--- config.mk ---
export PLATFORM = ihp-sg13g2
export DESIGN_NAME = fetch_queue_flat
export DESIGN_NICKNAME = d
export VERILOG_FILES = /design/src/rtl/fetch_queue_if.sv /design/src/rtl/fetch_queue.sv /design/src/flat_wrapper.sv
export SDC_FILE = /design/constraint.sdc
export NUM_CORES = 1
export LEC_CHECK = 0
export ABC_AREA = 1
export BUFFER_PORTS_ARGS = -buffer_cell sg13g2_buf_1
export CORE_ASPECT_RATIO = 1.75
export CORE_UTILIZATION = 45
export DETAILED_ROUTE_END_ITERATION = 10
export PLACE_DENSITY = 0.75
export SLEW_MARGIN = 40
export SYNTH_ARGS = -nofsm -noshare
export SYNTH_HDL_FRONTEND = slang
export SYNTH_SLANG_ARGS = --single-unit
--- constraint.sdc ---
create_clock -name clk -period 2.3 [get_ports clk]
set_input_delay 0 -clock clk [delete_from_list [all_inputs] [get_ports clk]]
set_output_delay 0 -clock clk [all_outputs]
set_load 0.01 [all_outputs]
--- src/rtl/fetch_queue_if.sv ---
// fetch_queue_if: bundles the fetch stage's redirect, instruction-memory,
// decode-side and performance-counter signals.
//
//   redirect_valid / redirect_pc      : flush request from execute
//   imem_req / imem_addr / imem_ready : fetch request channel
//   imem_rvalid / imem_rdata          : fetch response channel (1 cycle after accept)
//   instr_valid / instr / instr_pc    : queue head presented to decode
//   instr_ready                       : decode consumes the head
//   perf_fetched / perf_stall         : performance counters (zero when disabled)
//
// Modports:
//   master : the fetch_queue side (drives requests, head and counters)
//   slave  : the surrounding system (memory, decode, execute)
interface fetch_queue_if #(
  parameter int unsigned WIDTH = 32
);
  logic             redirect_valid;
  logic [WIDTH-1:0] redirect_pc;
  logic             imem_req;
  logic [WIDTH-1:0] imem_addr;
  logic             imem_ready;
  logic             imem_rvalid;
  logic [WIDTH-1:0] imem_rdata;
  logic             instr_valid;
  logic [WIDTH-1:0] instr;
  logic [WIDTH-1:0] instr_pc;
  logic             instr_ready;
  logic [31:0]      perf_fetched;
  logic [31:0]      perf_stall;

  modport master (
    input  redirect_valid, redirect_pc,
    output imem_req, imem_addr,
    input  imem_ready, imem_rvalid, imem_rdata,
    output instr_valid, instr, instr_pc,
    input  instr_ready,
    output perf_fetched, perf_stall
  );

  modport slave (
    output redirect_valid, redirect_pc,
    input  imem_req, imem_addr,
    output imem_ready, imem_rvalid, imem_rdata,
    input  instr_valid, instr, instr_pc,
    output instr_ready,
    input  perf_fetched, perf_stall
  );
endinterface

--- src/rtl/fetch_queue.sv ---
// fetch_queue: sequential instruction fetch with a DEPTH-entry prefetch queue.
// Generates word-aligned fetch addresses, keeps at most one request in flight,
// buffers {instruction, pc} pairs and presents the head to decode. A redirect
// flushes the queue and drops any response belonging to the old stream.
//
// Ports:
//   clk  : clock, rising edge
//   rst  : asynchronous reset, active low
//   bus  : fetch_queue_if.master (redirect, imem request/response, decode
//          handshake, performance counters)
//
// Parameters: WIDTH (address/instruction width), DEPTH (power of two, >= 2),
//             RESET_PC (first fetch address).
//
// Build option: define FETCH_PERF_CNT_EN to instantiate the 32-bit
// perf_fetched / perf_stall counters; otherwise both read as zero.
module fetch_queue #(
  parameter int unsigned      WIDTH    = 32,
  parameter int unsigned      DEPTH    = 4,
  parameter logic [WIDTH-1:0] RESET_PC = '0
) (
  input  logic          clk,
  input  logic          rst,
  fetch_queue_if.master bus
);

  localparam int unsigned      PTR_W      = $clog2(DEPTH);
  localparam int unsigned      CNT_W      = PTR_W + 1;
  localparam logic [WIDTH-1:0] ALIGN_MASK = {{(WIDTH-2){1'b1}}, 2'b00};
  localparam logic [WIDTH-1:0] PC_STEP    = WIDTH'(4);

  logic [WIDTH-1:0] fpc_q, fpc_d;
  logic             inflight_q, inflight_d;
  logic [WIDTH-1:0] inflight_pc_q, inflight_pc_d;
  logic [CNT_W-1:0] count_q, count_d;
  logic [PTR_W-1:0] head_q, head_d;
  logic [PTR_W-1:0] tail_q, tail_d;
  logic             valid_q, valid_d;
  logic [WIDTH-1:0] entry_instr_q [DEPTH];
  logic [WIDTH-1:0] entry_instr_d [DEPTH];
  logic [WIDTH-1:0] entry_pc_q    [DEPTH];
  logic [WIDTH-1:0] entry_pc_d    [DEPTH];

  logic req;
  logic accept;
  logic push;
  logic pop;

  // Handshake decisions. The request is gated by rst so that imem_req reads 0
  // for the whole reset interval and rises in the first cycle after release.
  // A response is only accepted if this block actually has one outstanding;
  // that drops responses to requests issued before a reset or redirect.
  always_comb begin
    req    = rst & ~bus.redirect_valid &
             (({1'b0, count_q} + {{CNT_W{1'b0}}, inflight_q}) < (CNT_W+1)'(DEPTH));
    accept = req & bus.imem_ready;
    push   = bus.imem_rvalid & inflight_q & ~bus.redirect_valid;
    pop    = valid_q & bus.instr_ready & ~bus.redirect_valid;
  end

  always_comb begin
    fpc_d         = fpc_q;
    inflight_d    = accept;
    inflight_pc_d = inflight_pc_q;
    count_d       = count_q;
    head_d        = head_q;
    tail_d        = tail_q;
    entry_instr_d = entry_instr_q;
    entry_pc_d    = entry_pc_q;

    if (accept) begin
      fpc_d         = fpc_q + PC_STEP;
      inflight_pc_d = fpc_q;
    end

    if (bus.redirect_valid) begin
      fpc_d   = bus.redirect_pc & ALIGN_MASK;
      count_d = '0;
      head_d  = '0;
      tail_d  = '0;
    end else begin
      if (push) begin
        entry_instr_d[tail_q] = bus.imem_rdata;
        entry_pc_d[tail_q]    = inflight_pc_q;
        tail_d                = tail_q + PTR_W'(1);
      end
      if (pop) begin
        head_d = head_q + PTR_W'(1);
      end
      unique case ({push, pop})
        2'b10:   count_d = count_q + CNT_W'(1);
        2'b01:   count_d = count_q - CNT_W'(1);
        default: count_d = count_q;
      endcase
    end

    // Head valid is registered so decode sees no path from instr_ready.
    valid_d = (count_d != '0);
  end

  always_ff @(posedge clk or negedge rst) begin
    if (!rst) begin
      fpc_q         <= RESET_PC;
      inflight_q    <= 1'b0;
      inflight_pc_q <= '0;
      count_q       <= '0;
      head_q        <= '0;
      tail_q        <= '0;
      valid_q       <= 1'b0;
      for (int i = 0; i < DEPTH; i++) begin
        entry_instr_q[i] <= '0;
        entry_pc_q[i]    <= '0;
      end
    end else begin
      fpc_q         <= fpc_d;
      inflight_q    <= inflight_d;
      inflight_pc_q <= inflight_pc_d;
      count_q       <= count_d;
      head_q        <= head_d;
      tail_q        <= tail_d;
      valid_q       <= valid_d;
      entry_instr_q <= entry_instr_d;
      entry_pc_q    <= entry_pc_d;
    end
  end

  assign bus.imem_req    = req;
  assign bus.imem_addr   = fpc_q;
  assign bus.instr_valid = valid_q;
  assign bus.instr       = entry_instr_q[head_q];
  assign bus.instr_pc    = entry_pc_q[head_q];

`ifdef FETCH_PERF_CNT_EN
  logic [31:0] perf_fetched_q, perf_fetched_d;
  logic [31:0] perf_stall_q, perf_stall_d;

  always_comb begin
    perf_fetched_d = perf_fetched_q;
    perf_stall_d   = perf_stall_q;
    if (push) begin
      perf_fetched_d = perf_fetched_q + 32'd1;
    end
    if (valid_q & ~bus.instr_ready) begin
      perf_stall_d = perf_stall_q + 32'd1;
    end
  end

  always_ff @(posedge clk or negedge rst) begin
    if (!rst) begin
      perf_fetched_q <= '0;
      perf_stall_q   <= '0;
    end else begin
      perf_fetched_q <= perf_fetched_d;
      perf_stall_q   <= perf_stall_d;
    end
  end

  assign bus.perf_fetched = perf_fetched_q;
  assign bus.perf_stall   = perf_stall_q;
`else
  assign bus.perf_fetched = '0;
  assign bus.perf_stall   = '0;
`endif

endmodule

--- src/flat_wrapper.sv ---
// flat-port wrapper written by rule: the top's interface ports become plain ports
module fetch_queue_flat 
#(
  parameter int unsigned      WIDTH    = 32,
  parameter int unsigned      DEPTH    = 4,
  parameter logic [WIDTH-1:0] RESET_PC = '0
)
  (clk, rst, bus_redirect_valid, bus_redirect_pc, bus_imem_req, bus_imem_addr, bus_imem_ready, bus_imem_rvalid, bus_imem_rdata, bus_instr_valid, bus_instr, bus_instr_pc, bus_instr_ready, bus_perf_fetched, bus_perf_stall);
  fetch_queue_if #(.WIDTH(WIDTH)) bus_i ();
  input  logic clk;
  input  logic rst;
  input wire logic [$bits(bus_i.redirect_valid)-1:0] bus_redirect_valid;
  input wire logic [$bits(bus_i.redirect_pc)-1:0] bus_redirect_pc;
  output wire logic [$bits(bus_i.imem_req)-1:0] bus_imem_req;
  output wire logic [$bits(bus_i.imem_addr)-1:0] bus_imem_addr;
  input wire logic [$bits(bus_i.imem_ready)-1:0] bus_imem_ready;
  input wire logic [$bits(bus_i.imem_rvalid)-1:0] bus_imem_rvalid;
  input wire logic [$bits(bus_i.imem_rdata)-1:0] bus_imem_rdata;
  output wire logic [$bits(bus_i.instr_valid)-1:0] bus_instr_valid;
  output wire logic [$bits(bus_i.instr)-1:0] bus_instr;
  output wire logic [$bits(bus_i.instr_pc)-1:0] bus_instr_pc;
  input wire logic [$bits(bus_i.instr_ready)-1:0] bus_instr_ready;
  output wire logic [$bits(bus_i.perf_fetched)-1:0] bus_perf_fetched;
  output wire logic [$bits(bus_i.perf_stall)-1:0] bus_perf_stall;
  assign bus_i.redirect_valid = bus_redirect_valid;
  assign bus_i.redirect_pc = bus_redirect_pc;
  assign bus_imem_req = bus_i.imem_req;
  assign bus_imem_addr = bus_i.imem_addr;
  assign bus_i.imem_ready = bus_imem_ready;
  assign bus_i.imem_rvalid = bus_imem_rvalid;
  assign bus_i.imem_rdata = bus_imem_rdata;
  assign bus_instr_valid = bus_i.instr_valid;
  assign bus_instr = bus_i.instr;
  assign bus_instr_pc = bus_i.instr_pc;
  assign bus_i.instr_ready = bus_instr_ready;
  assign bus_perf_fetched = bus_i.perf_fetched;
  assign bus_perf_stall = bus_i.perf_stall;
  fetch_queue #(.WIDTH(WIDTH), .DEPTH(DEPTH), .RESET_PC(RESET_PC)) u_core (.clk(clk), .rst(rst), .bus(bus_i));
endmodule
; Word-level counts from Yosys, hierarchy flattened
; Cells that the tools add are included.
[totals]
regBits = 329
[classes]
magnitude_cmp = 4
muxes = 18
bitwise = 10
n_reduce_logical = 6
n_addsub = 6
eq_ne = 2
[ops]
columns = cell, count
row1 = 128-bit bitwise mux, 2
row2 = 32-bit two-way mux, 7
row3 = 32-bit binary-select mux with 2-bit select, 2
row4 = 32-bit demux with 2-bit select, 1
row5 = "32-bit by 3-bit adder with 32-bit output, second input constant", 1
row6 = 2-bit two-way mux, 4
row7 = 1-bit bitwise AND, 7
row8 = "3-bit >= comparator, second input constant", 2
row9 = 2-bit NOT with 3-bit output, 2
row10 = 3-bit one-hot mux with 2 select lines, 1
row11 = 2-bit nonzero test, 3
row12 = "2-bit by 1-bit adder with 2-bit output, second input constant", 2
row13 = 3-bit by 1-bit adder with 4-bit output, 1
row14 = "4-bit by 3-bit < comparator with 1-bit output, second input constant", 1
row15 = "3-bit by 1-bit adder with 3-bit output, second input constant", 1
row16 = "3-bit by 1-bit < comparator with 1-bit output, second input constant", 1
row17 = 3-bit two-way mux, 1
row18 = 3-bit nonzero test, 1
row19 = "3-bit by 1-bit subtractor with 3-bit output, second input constant", 1
row20 = "2-bit by 1-bit equality test with 1-bit output, second input constant", 1
row21 = "2-bit equality test, second input constant", 1
row22 = 2-bit AND reduction, 1
row23 = 1-bit logical AND, 1
row24 = 1-bit NOT, 1

; Logic depth before layout (Yosys ltp)
; Gate-level depths: netlist of run 1.
[logic_depth]
word_depth = 6
mapped_depth = 16
ltp_nobuf = 14

; Worst setup path after synthesis of run 1
; Ideal clock, no wire load.
[synth_path]
path_kind = reg-to-reg
from = register u_core.fpc_q[3] (netlist: u_core.bus.imem_addr[3])
to = register u_core.fpc_q[28] (netlist: u_core.bus.imem_addr[28])
n_path_buf = 2
arrival_ps = 2159
setup_slack_ps = 13
stages_incl_launch_ff = 16
period_less_slack_ps = 2287
path_cell_list = dfrbpq_1 -> nand3_1 -> nor3_2 -> nand4_1 -> nor3_2 -> nand4_1 -> buf_4 -> nor3_2 -> nand4_1 -> buf_4 -> nor3_2 -> nand4_1 -> nor3_2 -> nand2_2 -> xnor2_1 -> o21ai_1
[synth_via]
elab_chain_len = 3
[synth_rtl]
columns = item, line_no
row1 = start: declaration, fetch_queue.sv:32  ; logic [WIDTH-1:0] fpc_q, fpc_d;
row2 = start signal: assignment, fetch_queue.sv:115  ; fpc_q <= fpc_d;
row3 = 32-bit by 3-bit adder with 32-bit output, fetch_queue.sv:72  ; fpc_d = fpc_q + PC_STEP;
row4 = 32-bit two-way mux, fetch_queue.sv:71  ; if (accept) begin
row5 = 32-bit two-way mux, fetch_queue.sv:76  ; if (bus.redirect_valid) begin
; Every way passes these cells. The select of a mux whose other input is x is not followed.
; A chain may end at the register's enable or synchronous reset.

; Final worst setup path of run 1
[layout_path]
from = register u_core.fpc_q[4] (netlist: u_core.bus.imem_addr[4])
to = register u_core.fpc_q[28] (netlist: u_core.bus.imem_addr[28])
; The elaborated chain is that of the path after synthesis.

==> results of run 1 <==
[flip-flops by register name, summed over array words and instances, names as in the netlist]
| register | cells |
|---|---|
| u_core.entry_pc_q | 120 |
| u_core.tail_q | 2 |
| u_core.bus.instr_valid | 1 |
| u_core.inflight_pc_q | 30 |
| u_core.bus.imem_addr | 30 |
| u_core.entry_instr_q | 128 |
| u_core.head_q | 2 |
| u_core.inflight_q | 1 |
| u_core.count_q | 3 |
[synth_stat cells (3+ instances only)]
| cell | n |
|---|---|
| nand3_1 | 23 |
| inv_1 | 99 |
| nand4_1 | 5 |
| a22oi_1 | 88 |
| a21oi_1 | 138 |
| nand2b_1 | 4 |
| o21ai_1 | 299 |
| buf_4 | 3 |
| nor3_2 | 5 |
| nand2_1 | 437 |
| xnor2_1 | 13 |
| nor3_1 | 3 |
| buf_1 | 183 |
| nor2_1 | 22 |
| dfrbpq_1 | 317 |
[worst reg2reg max path, delay by kind of cell (launching register included)]
| kind | cells | stage delay [ps] |
|---|---|---|
| AOI/OAI and AO/OA | 1 | 80 |
| buffers and inverters | 2 | 230 |
| xor gates and xnor gates | 1 | 100 |
| DFF | 1 | 180 |
| and+or+nand+nor | 11 | 1440 |
[final cells by class]
cell class                      instances  area, um^2
Timing Repair Buffer                  468        4000
Inverter                               99         541
Fill cell                            3095       26200
Sequential cell                       317       15500
Tie cell                               68         494
Multi-Input combinational cell       1040        8900
Clock buffer                           50        2250
[worst max path at each step]
| stage | slack [ps] | to | cells past startpoint |
|---|---|---|---|
| 6_report | 140 | u_core.bus.imem_addr[28]$_DFFE_PN0P_ | 15 |
| 5_1_grt | -70 | u_core.bus.imem_addr[28]$_DFFE_PN0P_ | 15 |
| 4_1_cts | 20 | u_core.bus.imem_addr[31]$_DFFE_PN0P_ | 14 |
| 3_5_place_dp | 50 | u_core.bus.imem_addr[28]$_DFFE_PN0P_ | 13 |
| 3_3_place_gp | 80 | u_core.bus.imem_addr[31]$_DFFE_PN0P_ | 14 |
| 2_1_floorplan | 10 | u_core.bus.imem_addr[28]$_DFFE_PN0P_ | 15 |
[per-stage QoR]
stage / instances / util, %
global route: 2042 / 54.8
CTS: 2033 / 54.6
global placement: 1920 / 48.9
detailed placement: 1920 / 48.9
floorplan: 1710 / -
finish: 2042 / 54.8
[per-layer routing]
layer,track usage (%),wire length (um),share of wire (%)
Metal5,0,0,0
Metal4,0.0169,1880,3.5
Metal3,13.6,23200,43
Metal2,24.0,28900,54
[what timing repair did]
action,4_1_cts,5_1_grt
setup buffers,0,9
hold buffers,63,0
resized for setup,0,5
endpoints found under the setup margin,0,7
hold endpoints to repair,159,0
[placed cells by master, fill, tap and decap left out, drive strengths merged]
cell type and n:
dlygate4sd3 63, nand4 5, nor2 22, xor2 1
a22oi 88, o21ai 299, nor3 8, xnor2 13
nand3b 1, buf 455, nand2b 4, a21oi 138
dfrbpq 317, inv 99, tielo 68, nand3 23
nand2 438
[cell families (layout without fill, tap and decap cells)]
kind of cell    Yosys count  in the layout
buf+inv                 285            617
other cells               1             68
simple gates            501            501
xor+xnor                 14             14
flops                   317            317
compound gates          525            525
[report_power, final]
part / switching (mW) / internal, mW / total [mW]
combinational: 0.854 / 0.487 / 1.34
clock: 1.59 / 3.13 / 4.72
sequential: 0.190 / 8.12 / 8.31
total: 2.63 / 11.7 / 14.4
==> metrics.md, run 1 <==
| Metric | Value |
|---|---|
| Pins over their fanout limit | 0 |
| Hold_sp | bus_imem_rvalid |
| Setup Viol. Count Final | 0 |
| Lkg Pwr | 1840 nW |
| Hold slack | 47.8 ps |
| Total chip power | between 10 and 15 mW |
| Main flop type after synthesis | dfrbpq_1 |
| Critical Path Sink Type | flip-flop |
| Final Critical Period | 2160 ps |
| Crit-path max FO | 4 |
| Post-synthesis compound-gate area fraction | roughly a fifth |
| Syn avg cell area | between 15 and 20 um^2 |
| Post-synthesis simple-gate area fraction | approximately 14% |
| CTS H-tree depth | 3 |
| Buffers & Inverters on Critical Path | 2 |
| N_taps | 0 |
| DRT antenna net count | 0 |
| Synth area leader | dfrbpq_1 |
| Total number of vias | approximately 13000 |
| Post-synthesis register bit count | between 300 and 400 |
| Drt initial violations | ~740 |
| Worst path slowest cell | dfrbpq_2 |
| Routed wire per std cell | 26.5 um |
| Final instance area | 0.0317 mm^2 |
| Netlist cell types | 19 |
| Synth top area share | slightly below 60% |
| R2R depth | 15 |
| Worst-skew pair later-pin latency | 270 ps |
| Seq/Total Area, Yosys | 59.0% |
| Total gr overflow | 0 |
| Skew final | roughly 8.2 ps |
| Largest net degree at the start of global routing | 9 |
| RePlAce Congestion | ~0.57 |
| Critical path arrival | approximately 2300 ps |
| First-pass GRT wire length | 84300 um |
| Hold Path Class | primary input to flip-flop |
| Clk buf depth | 3 |
| Share of layout cells above drive strength 1 | under 10% |
| Min-Delay Endpoint | u_core.tail_q[1]$_DFFE_PN0P_ |
| Worst reg2reg setup slack | between 100 and 150 ps |
| Startpoint types | flip-flop |
| Crit path top cell by count | nor3_2 |
| Worst R2R End | u_core.bus.imem_addr[28]$_DFFE_PN0P_ |
| Gr usage total | under 10% |
| Total CTS buffers | approximately 50 |
| Pre-antenna DRT Iters | 4 |
| Max Cap Viol | 0 |
| Largest family of logic cells by synthesized area | compound AO/OA/AOI/OAI gates |
| RR Startpoint | u_core.bus.imem_addr[4]$_DFFE_PN0P_ |
| Initial antenna violation count | 0 |
| Die Area | approximately 0.077 mm^2 |
| CP required | about 2400 ps |
| Dpl hpwl | just over 40000 um |
| Slack of the critical path | between 100 and 150 ps |
| Root buf cell | buf_16 |
| XOR/XNOR Fraction of Synth Area | less than 1% |
| Syn Inst Count | approximately 1600 |
| Vias/cell | 6.14 |
| Max VDD drop | 0.00860 V |
| Clock Sinks | between 300 and 400 |
| Final #Nets | about 2100 |
| Post-DP Area | 0.0283 mm^2 |
| Place WS | a little under 50 ps |
| Detailed Route WL | between 50000 and 60000 um |
| DRC violations left | 0 |
| Initial Util | around 45% |
| Worst-margin pin slew | around 450 ps |
| Top post-synthesis cells by area | dfrbpq_1, nand2_1, o21ai_1 |
| Antenna cell count | 0 |
| FP Rows | between 80 and 90 |
| Fmax | between 400 and 500 MHz |
| Core box area | about 0.058 mm^2 |
| PortBufs | 161 |
| Synthesized area | 0.0263 mm^2 |
| Crit share post-route | between 90% and 100% |
| Final slew viol count | 0 |
| WHS Path Cells | 4 |
| Unrepaired setup endpoints after global routing | true |
| CTS tree | built |
| Die width | ~220 um |
| Status | complete, no violations |
| Die height | 355 um |
| Clk slew on worst S/H paths | roughly 20 ps |
| Yosys synthesis warning count | 1 |
| Mux cell area share after synthesis | 0% |
| Vias in the first global route | approximately 12000 |
| CP max stage delay | approximately 180 ps |
| Largest delay contributor family on the critical path | simple AND/OR/NAND/NOR gates |
| Slew headroom | roughly four fifths |
| Crit Path Class | flip-flop to flip-flop |
| PD cells | around 450 mW/mm^2 |
| Critical Path Source | u_core.bus.imem_addr[4]$_DFFE_PN0P_ |
| # IOs | 232 |
| Final hold vios | 0 |
| Worst path cell trace | nand3_1 > nor3_2 > nand4_1 > buf_2 > nor3_2 > nand4_1 > nor3_2 > nand4_1 > nor3_2 > nand4_1 > nor3_2 > buf_8 > nand2_2 > xnor2_1 > o21ai_1 |
| Total negative setup slack | 0 ps |
| Area Growth Syn to Fin | 20.4% |
(Power assumes the default switching activity.)
==> inputs of run 2 (changes only) <==
--- a/config.mk
+++ b/config.mk
@@ -5,7 +5,6 @@
 export SDC_FILE = /design/constraint.sdc
 export NUM_CORES = 1
 export LEC_CHECK = 0
-export ABC_AREA = 1
 export BUFFER_PORTS_ARGS = -buffer_cell sg13g2_buf_1
 export CORE_ASPECT_RATIO = 1.75
 export CORE_UTILIZATION = 45
==> run 2 against run 1 <==
Core utilization is 0.16 points lower. Non-clock buffer count down 97. Register-to-register slack improved by 460 ps. Power grew 4.0%. Sequential share of layout area increased by 0.99 points. Clock-buffer cell count is the same. Flip-flop and latch count unchanged. Final cell count shrank 33%. Clock power hardly changed. Area after synthesis fell by 1.1%. Synthesized cell count is 38% lower. Critical endpoint is now u_core.bus.imem_addr[18]$_DFFE_PN0P_.
==> metrics.md, run 2 <==
| Metric | Value |
|---|---|
| Status | complete, no violations |
| Fillers | 2797 (-9.6%) |
| Worst R2R End | u_core.bus.imem_addr[18]$_DFFE_PN0P_ |
| Hold_sp | bus_imem_ready |
| Top Registers | u_core.entry_instr_q (128), u_core.entry_pc_q (120) |
| Pre-antenna DRT Iters | 5 (+1) |
| Max reg flops | 128 (unchanged) |
| RePlAce Congestion | 0.595 (+3.6%) |
| Place WS | 560 ps (+511 ps) |
| Worst reg2reg setup slack | 600 ps (+460 ps) |
| WHS Path Cells | 5 (+1) |
| Area Growth Syn to Fin | 19.3% |
| PD cells | 481 mW/mm^2 (+6.1%) |
| Lkg Pwr | 1860 nW (+1.0%) |
| Synthesized area | 0.0260 mm^2 (-1.1%) |
| Post-synthesis simple-gate area fraction | 5.15% (-9.1 points) |
| Unrepaired setup endpoints after global routing | false |
| Post-synthesis compound-gate area fraction | 1.89% (-17 points) |
| # IOs | 232 (unchanged) |
| Total gr overflow | 0 (unchanged) |
| Startpoint types | flip-flop |
| Total CTS buffers | 49 (unchanged) |
| Main flop type after synthesis | dfrbpq_1 |
| Setup Viol. Count Final | 0 (unchanged) |
| DRT antenna net count | 0 (unchanged) |
| Total negative setup slack | 0 ps (unchanged) |
| Worst-skew pair later-pin latency | 270 ps (about the same) |
| Initial antenna violation count | 0 (unchanged) |
| CP required | 2440 ps (about the same) |
| CP Depth | 7 (-8) |
| Synth cell count leaders | dfrbpq_1, mux2_1, buf_1 |
| Final hold vios | 0 (unchanged) |
| Critical Path Sink Type | flip-flop |
| Worst path cell trace | nand4_1 > nor4_2 > buf_1 > buf_1 > nand4_1 > a22oi_1 > o21ai_1 |
| Largest net degree at the start of global routing | 9 (unchanged) |
| Max Cap Viol | 0 (unchanged) |
| Detailed Route WL | 48400 um (-10%) |
| Hold Path Class | primary input to flip-flop |
| PortBufs | 161 (unchanged) |
| Root buf cell | buf_16 |
| Netlist cell types | 31 (+12) |
| Critical path arrival | 1840 ps (-460 ps) |
| Clock Sinks | 317 (unchanged) |
| FP Rows | 83 (-1.2%) |
| Crit Path Class | flip-flop to flip-flop |
| Die Area | 0.0766 mm^2 (-0.99%) |
| Largest delay contributor family on the critical path | simple AND/OR/NAND/NOR gates |
| Antenna cell count | 0 (unchanged) |
| Final slew viol count | 0 (unchanged) |
| Yosys synthesis warning count | 1 (unchanged) |
| Dpl hpwl | 35600 um (-12%) |
| Total number of vias | 8987 (-28%) |
| Crit share post-route | 74.0% (-20 points) |
| Slew headroom | 77.4% (-4.5 points) |
| Final #Nets | 1435 (-32%) |
| R2R depth | 7 (-8) |
| Top post-synthesis cells by area | dfrbpq_1, mux2_1, mux4_1 |
| Clk buf depth | 3 (unchanged) |
| First-pass GRT wire length | 74200 um (-12%) |
| Crit-path max FO | 8 (+4) |
| Buffers & Inverters on Critical Path | 2 (unchanged) |
| Core box area | 0.0569 mm^2 (-1.7%) |
| Commonest non-fill, non-tap cells in the layout | dfrbpq_1, buf_1, mux2_1 |
| Min-Delay Endpoint | u_core.bus.imem_addr[5]$_DFFE_PN0P_ |
| CTS tree | built |
| Die height | 353 um (-0.51%) |
| Seq/Total Area, Yosys | 59.6% (+0.67 points) |
| Final Critical Period | 1700 ps (-460 ps) |
| Slack of the critical path | 598 ps (+460 ps) |
| Worst-margin pin slew | 567 ps (+113 ps) |
| Max VDD drop | 0.00564 V (-34%) |
| N_taps | 0 (unchanged) |
| Skew final | 5.98 ps (-2.21 ps) |
| Worst path slowest cell | nor4_2 |
| Post_cts resized | 0 (unchanged) |
| Commonest non-fill, non-tap cell in the layout | dfrbpq_1 |
| Largest family of logic cells by synthesized area | multiplexers |
| Pins over their fanout limit | 0 (unchanged) |
| Clk slew on worst S/H paths | 20 ps (about the same) |
| Syn Inst Count | 1013 (-38%) |
| Die width | 217 um (-0.48%) |
| Reg with most FFs | u_core.entry_instr_q |
| Syn avg cell area | 25.7 um^2 (+60%) |
| Drt initial violations | 444 (-40%) |
| Fmax | 587 MHz (+27%) |
| Gr usage total | 8.33% (-0.80 points) |
| CP max stage delay | 380 ps (+200 ps) |
| XOR/XNOR Fraction of Synth Area | 1.06% (+0.29 points) |
| Share of layout cells above drive strength 1 | 4.77% (+1.4 points) |
| Vias in the first global route | 9989 (-20%) |
| Initial Util | 45.7% (+0.27 points) |
| Synth area leader | dfrbpq_1 |
| RR Startpoint | u_core.bus.imem_addr[6]$_DFFE_PN0P_ |
| DRC violations left | 0 (unchanged) |
| Post-synthesis register bit count | 317 (unchanged) |
| Synth top area share | 59.6% (+0.67 points) |
| Mux cell area share after synthesis | 28.1% (+28 points) |
| Vias/cell | 6.59 (+7.3%) |
| Cell with the most instances after synthesis | dfrbpq_1 |
| Routed wire per std cell | 35.5 um (+34%) |
| CTS H-tree depth | 3 (unchanged) |
-- run 2: worst max path at each step --
| stage | slack [ps] | from | end |
|---|---|---|---|
| 2_1_floorplan | 1000 | u_core.bus.imem_addr[6]$_DFFE_PN0P_ | u_core.bus.imem_addr[27]$_DFFE_PN0P_ |
| 3_3_place_gp | 610 | u_core.inflight_q$_DFF_PN0_ | u_core.entry_instr_q[74]$_DFFE_PN0P_ |
| 3_5_place_dp | 560 | u_core.inflight_q$_DFF_PN0_ | u_core.entry_instr_q[81]$_DFFE_PN0P_ |
| 4_1_cts | 550 | u_core.inflight_q$_DFF_PN0_ | u_core.entry_instr_q[83]$_DFFE_PN0P_ |
| 5_1_grt | 430 | u_core.inflight_q$_DFF_PN0_ | u_core.entry_pc_q[72]$_DFFE_PN0P_ |
| 6_report | 600 | u_core.bus.imem_addr[6]$_DFFE_PN0P_ | u_core.bus.imem_addr[18]$_DFFE_PN0P_ |
-- run 2: kinds of logic (layout without fill, tap and decap cells) --
family	after synthesis	after routing
multiplexers	335	335
flip-flops	317	317
buffers and inverters	147	431
AND/OR/NAND/NOR	144	144
AO/OA/AOI/OAI	50	50
XOR/XNOR	19	19
other	1	68
-- run 2: layer usage --
metal / part of all wire, % / wire (um) / GRT usage (%)
Metal4: 1.5 / 728 / 0.0170
Metal3: 46 / 22100 / 13.1
Metal2: 53 / 25500 / 21.0
Metal5: 0.017 / 8 / 0
-- run 2: worst register-to-register path, stage delays in order, from the launching register on --
cell,delay (ps)
dfrbpq_1,240
nand4_1,270
nor4_2,380
buf_1,240
buf_1,120
nand4_1,150
a22oi_1,110
o21ai_1,60
-- run 2: layout make-up --
cell class                 instances  area (um^2)  area share (%)
multi-input combinational        548         9430            30.3
sequential                       317        15500            50.0
tie                               68          494            1.59
timing repair buffer             371         3320            10.7
clock buffer                      50         2250            7.23
inverter                          10         56.2           0.181
-- run 2: what timing repair did --
item / 4_1_cts / 5_1_grt
hold buffers: 65 / 0
endpoints found under the hold margin: 162 / 0
setup buffers: 0 / 0
-- run 2: through the flow --
step / hold WS, ps / instance area, um^2 / total power [mW] / util (%) / std cells
2_1_floorplan: 74.8 / 26500 / 9.59 / - / 1080
3_3_place_gp: 168 / 27800 / 10.2 / 48.8 / 1249
3_5_place_dp: 166 / 27800 / 10.2 / 48.8 / 1249
4_1_cts: 74.7 / 31100 / 15.0 / 54.6 / 1364
5_1_grt: 104 / 31100 / 15.4 / 54.6 / 1364
6_report: 114 / 31100 / 14.9 / 54.6 / 1364
-- run 2: report_power, final --
part / internal (mW) / switching, mW / total, mW
logic: 0.954 / 0.680 / 1.63
clock network: 3.13 / 1.59 / 4.72
registers: 8.26 / 0.326 / 8.59
==> inputs of run 3 (changes only) <==
--- a/config.mk
+++ b/config.mk
@@ -5,11 +5,12 @@
 export SDC_FILE = /design/constraint.sdc
 export NUM_CORES = 1
 export LEC_CHECK = 0
+export ABC_AREA = 1
 export BUFFER_PORTS_ARGS = -buffer_cell sg13g2_buf_1
 export CORE_ASPECT_RATIO = 1.75
 export CORE_UTILIZATION = 45
 export DETAILED_ROUTE_END_ITERATION = 10
-export PLACE_DENSITY = 0.75
+export PLACE_DENSITY = 0.72
 export SLEW_MARGIN = 40
 export SYNTH_ARGS = -nofsm -noshare
 export SYNTH_HDL_FRONTEND = slang
==> constraint.sdc (replaced) <==
create_clock -name clk -period 1.6 [get_ports clk]
set_input_delay 0 -clock clk [delete_from_list [all_inputs] [get_ports clk]]
set_output_delay 0 -clock clk [all_outputs]
set_load 0.01 [all_outputs]
==> run 3 against run 2 <==
The run now ends with setup timing unresolved. Critical endpoint is now u_core.bus.imem_addr[28]$_DFFE_PN0P_. Non-clock buffer count rose by 157. Sequential share of layout area fell by 1.8 points. Via count rose by 41%. Flip-flop and latch count did not move. Critical path type unchanged. Power rose by 38%. Clock power rose by 43%. Sequential power rose by 39%.
==> metrics.md, run 3 (same netlist as run 1, synthesis figures left out) <==
| Metric | Value |
|---|---|
| Dpl hpwl | 41300 um (+16%) |
| Area Growth Syn to Fin | 22.4% |
| Post-layout util | 55.7% (+1.1 points) |
| Commonest non-fill, non-tap cells in the layout | nand2_1, buf_1, dfrbpq_1 |
| Vias in the first global route | 13000 (+30%) |
| Final instance area | 0.0322 mm^2 (+3.8%) |
| Total number of vias | 12600 (+41%) |
| DRT antenna net count | 0 (unchanged) |
| PortBufs | 161 (unchanged) |
| Lkg Pwr | 1800 nW (-3.2%) |
| First-pass GRT wire length | 86300 um (+16%) |
| Antenna cell count | 0 (unchanged) |
| Crit Path Class | flip-flop to flip-flop |
| Die width | 218 um (+0.48%) |
| Final Critical Period | 2320 ps (+617 ps) |
| Total gr overflow | 0 (unchanged) |
| Initial antenna violation count | 0 (unchanged) |
| Largest delay contributor family on the critical path | simple AND/OR/NAND/NOR gates |
| GRT busiest layer | Metal2 |
| Worst-margin pin slew | 349 ps (-218 ps) |
| CTS H-tree depth | 3 (unchanged) |
| Worst path cell trace | nand3_1 > buf_1 > nor3_2 > nand4_1 > buf_2 > nor3_2 > nand4_1 > buf_2 > nor3_2 > nand4_1 > nor3_2 > nand4_1 > nor3_2 > buf_1 > nand2_2 > xnor2_1 > o21ai_1 |
| Fmax | 431 MHz (-27%) |
| Slack of the critical path | -720 ps (-1320 ps) |
| Hold_sp | bus_redirect_valid |
| WL Metal2 | 29300 um (+15%) |
| Failing checks | setup timing |
| R2R depth | 17 (+10) |
| Pre-antenna DRT Iters | 5 (unchanged) |
| Pins over their fanout limit | 0 (unchanged) |
| Startpoint types | flip-flop |
| Largest net degree at the start of global routing | 9 (unchanged) |
| # IOs | 232 (unchanged) |
| Detailed Route WL | 54800 um (+13%) |
| Routed wire per std cell | 26.1 um (-26%) |
| Gr usage total | 9.34% (+1.0 points) |
| Slew headroom | 86.1% (+8.7 points) |
| Worst-skew pair later-pin latency | 270 ps (about the same) |
| Place WS | -572 ps (-1130 ps) |
| Final hold vios | 0 (unchanged) |
| Crit path top cell by count | nor3_2 |
| Metal3 usage | 14.2% (+1.1 points) |
| RR Startpoint | u_core.bus.imem_addr[4]$_DFFE_PN0P_ |
| Total chip power | 20.7 mW (+38%) |
| Worst path slowest cell | nor3_2 |
| Setup Viol. Count Final | 15 (+15) |
| Metal4 usage | 0.136% (+0.12 points) |
| CP Depth | 17 (+10) |
| RePlAce Congestion | 0.557 (-6.4%) |
| CTS tree | built |
| N_taps | 0 (unchanged) |
| Core box area | 0.0579 mm^2 (+1.7%) |
| Drt initial violations | 598 (+35%) |
| Clk buf depth | 3 (unchanged) |
| Metal3 WL | 23900 um (+8.2%) |
| Buffers & Inverters on Critical Path | 4 (+2) |
| Post-DP Area | 0.0288 mm^2 (+3.6%) |
| Reg with most FFs | u_core.entry_instr_q |
| DRC violations left | 0 (unchanged) |
| Hold Path Class | primary input to flip-flop |
| PD cells | 642 mW/mm^2 (+33%) |
| CP required | 1740 ps (-700 ps) |
| Max reg flops | 128 (unchanged) |
| Final #Nets | 2173 (+51%) |
| Max Cap Viol | 0 (unchanged) |
| Commonest non-fill, non-tap cell in the layout | nand2_1 |
| Unrepaired setup endpoints after global routing | true |
| FP Rows | 84 (+1.2%) |
| Global-route track usage on Metal2 | 24.0% (+3.1 points) |
| Crit share post-route | 145% (+71 points) |
| Critical path arrival | 2460 ps (+620 ps) |
| Status | complete, but fails checks |
| Total CTS buffers | 49 (unchanged) |
| Clock Sinks | 317 (unchanged) |
| Crit-path max FO | 4 (-4) |
| WHS Path Cells | 4 (-1) |
| Vias/cell | 6.01 (-8.8%) |
| CP max stage delay | 190 ps (-190 ps) |
| Root buf cell | buf_16 |
| Die height | 355 um (+0.51%) |
| Routed wl Metal4 | 1610 um (+120%) |
| Max VDD drop | 0.0120 V (+110%) |
| Die Area | 0.0774 mm^2 (+1.0%) |
| Critical Path Source | u_core.bus.imem_addr[4]$_DFFE_PN0P_ |
| Share of layout cells above drive strength 1 | 4.80% (+0.040 points) |
| Clk slew on worst S/H paths | 20 ps (about the same) |
| Skew final | 6.32 ps (+0.335 ps) |
| Critical Path Sink Type | flip-flop |
| Initial Util | 45.5% (-0.27 points) |
| Top Registers | u_core.entry_instr_q (128), u_core.entry_pc_q (120) |
| Final slew viol count | 0 (unchanged) |
==> run 3: cell count changes in the layout (fill, tap and decap cells not counted), moves of 7 or more <==
cell     before  now
a22oi_1      10   88
mux2_1      273    0
xnor2_1       6   13
nand4_1      19    5
mux4_1       62    0
buf_2        10   28
buf_1       294  430
nor2b_1      10    0
xor2_1       13    1
inv_1         9   97
a21oi_1       2  138
nand2_1      38  436
o21ai_1      32  299
==> run 3: cell type report <==
| type | instances | area (um^2) |
|---|---|---|
| Clock buffer | 50 | 2250 |
| Fill cell | 3153 | 25700 |
| Inverter | 99 | 546 |
| Multi-Input combinational cell | 1040 | 8900 |
| Sequential cell | 317 | 15500 |
| Tie cell | 68 | 494 |
| Timing Repair Buffer | 528 | 4520 |
==> run 3: tightest hold or removal path: stages <==
cell and delay [ps]:
buf_1 70, inv_1 100, o21ai_1 60, a21oi_1 40
==> run 3: what timing repair did <==
item                       CTS  global route
hold endpoints to repair   155             0
setup buffers               36             5
gates resized for setup      9            12
hold buffers                62             0
setup endpoints to repair   48            42
pin swaps                    7             7
==> run 3: worst paths after layout <==
kind	slack [ps]	endpoint
worst min-delay path	40	u_core.head_q[0]$_DFFE_PN0P_
worst max-delay path	-720	u_core.bus.imem_addr[28]$_DFFE_PN0P_
min in group asynchronous	360	u_core.entry_pc_q[86]$_DFFE_PN0P_
max in group asynchronous	560	u_core.count_q[1]$_DFF_PN0_
worst min register to register	290	u_core.entry_instr_q[2]$_DFFE_PN0P_
worst max register to register	-720	u_core.bus.imem_addr[28]$_DFFE_PN0P_
==> run 3: metrics by stage <==
stage                     std cells  hold WS [ps]  TNS [ps]
after floorplan                1710          82.9     -5050
after global placement         1968           165     -4470
after detailed placement       1968           175     -4750
after CTS                      2113          2.81     -6080
after global routing           2102          13.2     -8910
final                          2102          36.0     -6520
==> run 3: layer usage <==
layer,vias to the layer above,part of all wire [%]
Metal5,-,0
Metal4,0,2.9
Metal3,262,44
Metal2,5831,53
Metal1,6541,-
==> run 3: where the power goes <==
part	internal (mW)	switching [mW]	total, mW
clock network	4.50	2.27	6.77
registers	11.7	0.267	11.9
logic	0.734	1.25	1.99
total	16.9	3.79	20.7
